`src/rtl/ex_mem_pipe.sv`:
```
// EX->MEM pipeline register with a 2-entry skid buffer (main M, skid S), gated side-effect
// controls and a saturating stall counter. ready_o is a pure flop output (no ready_i path).
module ex_mem_pipe #(
  parameter int DATA_W     = 32,
  parameter int REG_ADDR_W = 5,
  parameter int CNT_W      = 16
) (
  input  logic                  clk_i,
  input  logic                  rst_n_i,
  input  logic                  valid_i,
  output logic                  ready_o,
  input  logic [DATA_W-1:0]     alu_result_i,
  input  logic                  zero_i,
  input  logic [DATA_W-1:0]     store_data_i,
  input  logic [REG_ADDR_W-1:0] rd_addr_i,
  input  logic                  reg_write_i,
  input  logic                  mem_read_i,
  input  logic                  mem_write_i,
  input  logic                  mem_to_reg_i,
  input  logic                  flush_i,
  output logic                  valid_o,
  input  logic                  ready_i,
  output logic [DATA_W-1:0]     alu_result_o,
  output logic                  zero_o,
  output logic [DATA_W-1:0]     store_data_o,
  output logic [REG_ADDR_W-1:0] rd_addr_o,
  output logic                  reg_write_o,
  output logic                  mem_read_o,
  output logic                  mem_write_o,
  output logic                  mem_to_reg_o,
  output logic [CNT_W-1:0]      stall_cnt_o
);

  typedef struct packed {
    logic [DATA_W-1:0]     alu_result;
    logic                  zero;
    logic [DATA_W-1:0]     store_data;
    logic [REG_ADDR_W-1:0] rd_addr;
    logic                  reg_write;
    logic                  mem_read;
    logic                  mem_write;
    logic                  mem_to_reg;
  } payload_t;

  payload_t         m_q, m_d, s_q, s_d, in_pl;
  logic             m_valid_q, m_valid_d, s_valid_q, s_valid_d;
  logic [CNT_W-1:0] stall_cnt_q, stall_cnt_d;
  logic             accept, drain;

  assign in_pl = '{alu_result: alu_result_i, zero: zero_i, store_data: store_data_i,
                   rd_addr: rd_addr_i, reg_write: reg_write_i, mem_read: mem_read_i,
                   mem_write: mem_write_i, mem_to_reg: mem_to_reg_i};

  assign ready_o = ~s_valid_q;
  assign valid_o = m_valid_q;
  assign accept  = valid_i & ready_o;
  assign drain   = m_valid_q & ready_i;

  // Occupancy moves EMPTY(0,0) -> ONE(1,0) -> FULL(1,1); S only fills when M is busy.
  always_comb begin
    m_d       = m_q;
    s_d       = s_q;
    m_valid_d = m_valid_q;
    s_valid_d = s_valid_q;
    if (flush_i) begin
      m_valid_d = 1'b0;
      s_valid_d = 1'b0;
    end else if (!m_valid_q) begin
      if (accept) begin
        m_d       = in_pl;
        m_valid_d = 1'b1;
      end
    end else if (!s_valid_q) begin
      if (accept && drain) begin
        m_d = in_pl;
      end else if (drain) begin
        m_valid_d = 1'b0;
      end else if (accept) begin
        s_d       = in_pl;
        s_valid_d = 1'b1;
      end
    end else if (drain) begin
      m_d       = s_q;
      s_valid_d = 1'b0;
    end
  end

  always_comb begin
    stall_cnt_d = stall_cnt_q;
    if (m_valid_q && !ready_i && (stall_cnt_q != {CNT_W{1'b1}}))
      stall_cnt_d = stall_cnt_q + CNT_W'(1);
  end

  always_ff @(posedge clk_i or negedge rst_n_i) begin
    if (!rst_n_i) begin
      m_q         <= '0;
      s_q         <= '0;
      m_valid_q   <= 1'b0;
      s_valid_q   <= 1'b0;
      stall_cnt_q <= '0;
    end else begin
      m_q         <= m_d;
      s_q         <= s_d;
      m_valid_q   <= m_valid_d;
      s_valid_q   <= s_valid_d;
      stall_cnt_q <= stall_cnt_d;
    end
  end

  // Bubbles and writes to $0 must never reach the register file or memory.
  assign reg_write_o  = m_valid_q & m_q.reg_write & (m_q.rd_addr != '0);
  assign mem_read_o   = m_valid_q & m_q.mem_read;
  assign mem_write_o  = m_valid_q & m_q.mem_write;
  assign mem_to_reg_o = m_valid_q & m_q.mem_to_reg;

  assign alu_result_o = m_q.alu_result;
  assign zero_o       = m_q.zero;
  assign store_data_o = m_q.store_data;
  assign rd_addr_o    = m_q.rd_addr;
  assign stall_cnt_o  = stall_cnt_q;

endmodule

```
`config.mk`:
```
export PLATFORM = ihp-sg13g2
export DESIGN_NAME = ex_mem_pipe
export DESIGN_NICKNAME = d
export VERILOG_FILES = /design/src/rtl/ex_mem_pipe.sv
export SDC_FILE = /design/constraint.sdc
export NUM_CORES = 1
export LEC_CHECK = 0
export BUFFER_PORTS_ARGS = -buffer_cell sg13g2_buf_1
export CORE_UTILIZATION = 50
export DETAILED_ROUTE_END_ITERATION = 16
export MAX_ROUTING_LAYER = Metal4
export PLACE_DENSITY = 0.87
export SETUP_SLACK_MARGIN = 0.02
export SLEW_MARGIN = 30
export SYNTH_ARGS = -nofsm -noshare
export SYNTH_HDL_FRONTEND = slang
export SYNTH_SLANG_ARGS = --single-unit
```
`constraint.sdc`:
```
create_clock -name clk_i -period 1 [get_ports clk_i]
set_input_delay 0.2 -clock clk_i [delete_from_list [all_inputs] [get_ports clk_i]]
set_output_delay 0.2 -clock clk_i [all_outputs]
set_load 0.1 [all_outputs]
```
==> results of run 1 <==
## per-layer routing
layer	part of all wire, %	GRT usage, %
Metal2	55	25.4
Metal3	40	14.0
Metal4	4.8	0.0221
Metal5	0	-
## cell families after synthesis
logic type             count (synthesis)
AO/OA/AOI/OAI                         12
XOR/XNOR                               7
buffers and inverters                105
flip-flops                           166
multiplexers                         223
AND/OR/NAND/NOR                       48
## worst min path at each step
stage,start,endpoint,slack [ns],cells after the start
floorplan,flush_i,valid_o,0.25,1
global placement,stall_cnt_o[11],stall_cnt_o[11],0.28,1
detailed placement,stall_cnt_o[15],stall_cnt_o[15],0.31,1
CTS,flush_i,s_valid_q,0.01,2
global route,alu_result_i[4],s_q[46],0.01,2
finish,alu_result_i[20],s_q[62],0.04,2
## flip-flops by register name, summed over array words and instances, names as in the netlist
| signal | cells |
|---|---|
| s_q | 74 |
| alu_result_o | 32 |
| store_data_o | 32 |
| stall_cnt_o | 16 |
| rd_addr_o | 5 |
| m_q | 4 |
| s_valid_q | 1 |
| valid_o | 1 |
| zero_o | 1 |
## through the flow
stage	instance area [um^2]	total power, mW	cells	hold WS, ns	TNS (ns)
after floorplan	14300	15.5	561	0.253	-32.52
after global placement	15900	16.4	740	0.280	-12.87
after detailed placement	15900	16.6	740	0.305	-21.13
after CTS	19100	24.4	826	0.0122	-14.23
after global routing	20800	26.3	853	0.0127	-42.02
final	20800	25.6	853	0.0382	-33.04
## synthesized netlist by cell type (all sizes together), types with 3 or more instances
library cell and count:
inv 7, nand3 4, a21oi 8, and2 8, nand2b 3, mux2 223
nand4 9, xnor2 6, nand2 6, buf 98, dfrbpq 166, nor3 5
nor2 5
## cell type report
type	instances	area [um^2]
inverters	7	43.5
clock inverters	6	32.7
clock buffers	50	1510
multi-input cells	290	4830
flip-flops and latches	166	8180
repair buffers	334	6190
fillers	812	6140
## placed cells by master (no fill, tap or decap), types with 6 or more instances in the layout
cell type,instances
buf_4,23
buf_2,26
buf_8,139
buf_1,130
xnor2_1,6
dfrbpq_2,24
buf_16,63
inv_1,12
nand4_1,9
mux2_1,223
dfrbpq_1,142
## what timing repair did
action | 4_1_cts | 5_1_grt
hold buffers | 1 | 2
pin swaps | 14 | 22
setup buffers | 29 | 30
resized for setup | 190 | 144
hold endpoints to repair | 1 | 2
setup endpoints to repair | 251 | 233
## power by group
part | total [mW] | switching, mW | internal [mW]
combinational | 6.71 | 3.72 | 2.99
sequential | 11.8 | 0.773 | 11.1
clock | 7.10 | 2.32 | 4.77
==> results.txt, run 1 <==
Worst setup EP type - flop
Min cycle time layout - 1.33 ns
CP arrival - 1.57 ns
HPWL after DPL - 19,700 um
Slew Limit Fails - 0
PD cells - 1230 nW/um^2
CP cell instances - nand2b_2 -> buf_1 -> buf_1 -> buf_1 -> buf_1 -> buf_1 -> buf_1 -> buf_1 -> buf_1 -> buf_1 -> a21oi_1
H-tree Lvls - 5
Mapped cell area - 13,800 um^2
Avg Cell Area, Syn - 24.6 um^2
Yosys top cell area share - 58.8%
Failing checks - max-fanout violations, negative setup slack
Req. time, crit path - 1.24 ns
Hold Fails Final Rpt - 0
Fin crit share - 133%
Number of max-cap violations - 0
Setup violators final - 172
Metal4 WL - 1660 um
Fmax - 0.753 GHz
Ys flop type - dfrbpq_1
Worst-margin pin slew - 0.214 ns
Critical Path Start - s_valid_q
Hold Path Class - input pin to flop
Pre-antenna DRT Iters - 4
Startpoint types - flop
Vias in the first global route - 5,771
DRC violations left - 0
Synth area leaders - dfrbpq_1 59%, mux2_1 29%, buf_1 3.8%, buf_8 1.2%, buf_4 0.94%
CP bufs+invs - 9
Global-route wire length before repair - 43,700 um
Core Area - 26,900 um^2
Syn Inst Count - 561
Nets - 927
Max Fanout on Critical Path - 3
Mux cell area share after synthesis - 29.3%
Max-fanout violation count - 1
Post-synth cell types - 29
Top Ports - 171
Post-synthesis compound-gate area fraction - 0.879%
Via Count - 5,654
Main combinational cell family by area after synthesis - multiplexers
Syn_nets - 640
Metal2 WL - 19,000 um
Initial core utilization - 51.4%
GR Overflow Total - 0
Largest net degree at the start of global routing - 17
GP Congestion - 0.688
Leakage Power - 682 nW
Antenna fix cells - 0
Die footprint - 40,500 um^2
CTS tree - done
Simple-gate share of the synthesized area - 3.45%
Initial antenna violation count - 0
Final Skew - 0.0113 ns
Share of cells above drive strength 1 - 34.9%
Worst r2r path cells - 11
XOR/XNOR share of the synthesized area - 0.735%
Die Y-Extent - 201 um
IO Port Bufs - 170
Status - finished with violations
Worst VDD drop - 8.63 mV
Drt total wl - 34,400 um
CP max stage delay - 0.19 ns
CP endpoint - valid_o
Kind of critical path - flop to flop
Post-route ant nets - 0
Area Overhead vs Synth - 50.3%
CP dominant cell by count - buf_1
GRT Overall Usage - 13.2%
Largest area contributor in the netlist - dfrbpq_1
Via density - 6.63
Worst r2r src - s_valid_q
Max clock buf depth - 3
Placement Setup Slack - -0.180 ns
Worst rel slew slack - 91.4%
Number of synthesized register bits - 166
RSZ-0062 raised after global routing - true
Top delay family on crit path - buffers and inverters
Yosys warns - 1
CTS sink cnt - 166
Initial drt markers - 339
Cell count along the critical path - 11
Slowest-stage cell, CP - dfrbpq_2
Final core occ - 77.2%
Post-detailed-route wirelength per cell - 40.3 um
FP Rows - 43
Flop2flop setup slack - -0.33 ns
Final WS setup - -0.328 ns
CTS Buf Count - 49
Worst-Skew Late Latency - 0.38 ns
Worst-path clk slew - 0.03 ns
CTS root buffer - buf_8
N_taps - 0
Die Wd - 201 um
Worst r2r dst - valid_o
Register area share after synthesis - 58.8%
WL Metal3 - 13,800 um
No activity file was read; power rests on OpenSTA's default activity.
==> inputs of run 2 (changes only) <==
==> constraint.sdc (replaced) <==
create_clock -name clk_i -period 1 [get_ports clk_i]
set_input_delay 0.05 -clock clk_i [delete_from_list [all_inputs] [get_ports clk_i]]
set_output_delay 0.05 -clock clk_i [all_outputs]
set_load 0.1 [all_outputs]
==> run 2 against run 1 <==
Net effect: the flow still finishes with violations (max-fanout violations, negative setup slack); register-to-register slack better by 0.23 ns; global-route usage grew 0.42 points; clock skew down 0.0049 ns; final cell count is 5.9% higher; sequential cell count is the same; hold slack improved by 0.097 ns; worst setup slack gained 0.23 ns; count of clock-buffer cells in the layout grew 1; maximum frequency rose by 21%; total power decreased by 6.0%.
==> results.txt, run 2 (same netlist as run 1, synthesis figures left out) <==
Core Area - 26,900 um^2 (unchanged)
Max clock buf depth - 3 (unchanged)
Fillcell total - 967 (+19%)
Worst rel slew slack - 90.7% (-0.76 points)
Startpoint types - flop
FP Rows - 43 (unchanged)
Number of max-cap violations - 0 (unchanged)
GP Congestion - 0.699 (+1.5%)
CTS root buffer - buf_8
Fmax - 0.908 GHz (+21%)
Initial antenna violation count - 0 (unchanged)
Commonest non-fill, non-tap cell in the layout - mux2_1
CP arrival - 1.34 ns (-0.23 ns)
Req. time, crit path - 1.24 ns (about the same)
Final Skew - 0.00641 ns (-0.00492 ns)
Drt total wl - 31,100 um (-9.5%)
Antenna fix cells - 0 (unchanged)
N_taps - 0 (unchanged)
Placement Setup Slack - -0.0859 ns (+0.0939 ns)
PD cells - 1220 nW/um^2 (-0.79%)
Pre-antenna DRT Iters - 4 (unchanged)
Global-route wire length before repair - 45,100 um (+3.2%)
Max-fanout violation count - 1 (unchanged)
Min cycle time layout - 1.10 ns (-0.227 ns)
HPWL after DPL - 20,000 um (+1.9%)
GR Overflow Total - 0 (unchanged)
Biggest register - s_q
CTS tree - done
Max Fanout on Critical Path - 8 (+5)
Die Y-Extent - 201 um (unchanged)
Most frequent cells in the layout - 223 x mux2_1, 148 x dfrbpq_1, 133 x buf_1, 102 x buf_2, 78 x dlygate4sd3_1
Worst-margin pin slew - 0.234 ns (+0.0191 ns)
Failing checks - max-fanout violations, negative setup slack
Final cell count without fillers - 903 (+5.9%)
Share of cells above drive strength 1 - 28.7% (-6.3 points)
Via Count - 5,519 (-2.4%)
Via density - 6.11 (-7.8%)
Die Wd - 201 um (unchanged)
Die footprint - 40,500 um^2 (unchanged)
Initial core utilization - 51.4% (unchanged)
DRC violations left - 0 (unchanged)
Post-route ant nets - 0 (unchanged)
Status - finished with violations
Slew Limit Fails - 0 (unchanged)
Hold Fails Final Rpt - 0 (unchanged)
Fin crit share - 110% (-23 points)
Worst-path clk slew - 0.03 ns (about the same)
GRT Overall Usage - 13.6% (+0.42 points)
Final WS setup - -0.101 ns (+0.227 ns)
RSZ-0062 raised after global routing - true
Nets - 976 (+5.3%)
CTS Buf Count - 49 (unchanged)
IO Port Bufs - 170 (unchanged)
Largest net degree at the start of global routing - 17 (unchanged)
Largest register FFs - 74 (unchanged)
Initial drt markers - 292 (-14%)
Worst VDD drop - 24.6 mV (+190%)
Vias in the first global route - 6,002 (+4.0%)
Worst-Skew Late Latency - 0.37 ns (about the same)
Worst setup EP type - flop
Post-detailed-route wirelength per cell - 34.5 um (-15%)
Setup violators final - 159 (-7.6%)
Kind of critical path - flop to flop
Placed insts - 743 (+0.41%)
Hold Path Class - input pin to flop
CTS sink cnt - 166 (unchanged)
Area Overhead vs Synth - 42.5%
H-tree Lvls - 5 (unchanged)
Leakage Power - 687 nW (+0.79%)
Top Ports - 171 (unchanged)
## run 2: final timing paths
check | start | end | slack (ns) | cells past startpoint
hold reg to reg | stall_cnt_o[11] | stall_cnt_o[11] | 0.31 | 1
setup reg to reg | s_valid_q | store_data_o[19] | -0.10 | 8
min in group asynchronous | rst_n_i | alu_result_o[7] | 0.32 | 2
hold / removal | ready_i | stall_cnt_o[0] | 0.13 | 5
setup / recovery | s_valid_q | store_data_o[19] | -0.10 | 8
max in group asynchronous | rst_n_i | alu_result_o[0] | 0.10 | 6
## run 2: layout make-up
class,count,area [um^2],area share [%]
inverters,7,39.9,0.203
clock buffers,51,1520,7.71
repair buffers,383,5130,26.0
multi-input cells,290,4820,24.4
clock inverters,6,32.7,0.166
flip-flops and latches,166,8160,41.4
## run 2: what timing repair did
action	4_1_cts	5_1_grt
setup buffers	12	14
pin swaps	8	19
setup endpoints to repair	160	176
endpoints found under the hold margin	139	1
hold buffers	77	1
gates resized for setup	61	42
## run 2: worst max-delay path: stages (launching register included)
cell,delay [ns]
dfrbpq_2,0.18
buf_1,0.09
nand2_2,0.09
nand2_2,0.05
nand3b_1,0.09
buf_4,0.12
buf_16,0.10
buf_1,0.10
mux2_1,0.16
## run 2: per-stage QoR
step	util, %	setup TNS [ns]	hold WS, ns	total power, mW	instance area, um^2
after floorplan	-	-32.46	0.103	15.5	14300
after global placement	58.2	-1.93	0.245	16.4	15700
after detailed placement	58.2	-6.11	0.252	16.6	15700
after CTS	71.8	-3.78	-0.106	23.9	19300
after global routing	73.2	-16.73	0.134	24.7	19700
final	73.2	-6.70	0.135	24.1	19700
## run 2: where the power goes
group | internal, mW | switching (mW)
registers | 11.0 | 0.641
logic | 1.86 | 3.57
clock network | 4.78 | 2.22
## run 2: routing by layer
metal | wire [um] | GRT usage (%) | share of wire [%]
Metal2 | 18100 | 26.2 | 58
Metal3 | 12400 | 14.5 | 40
Metal4 | 569 | 0 | 1.8
Metal5 | 0 | - | 0
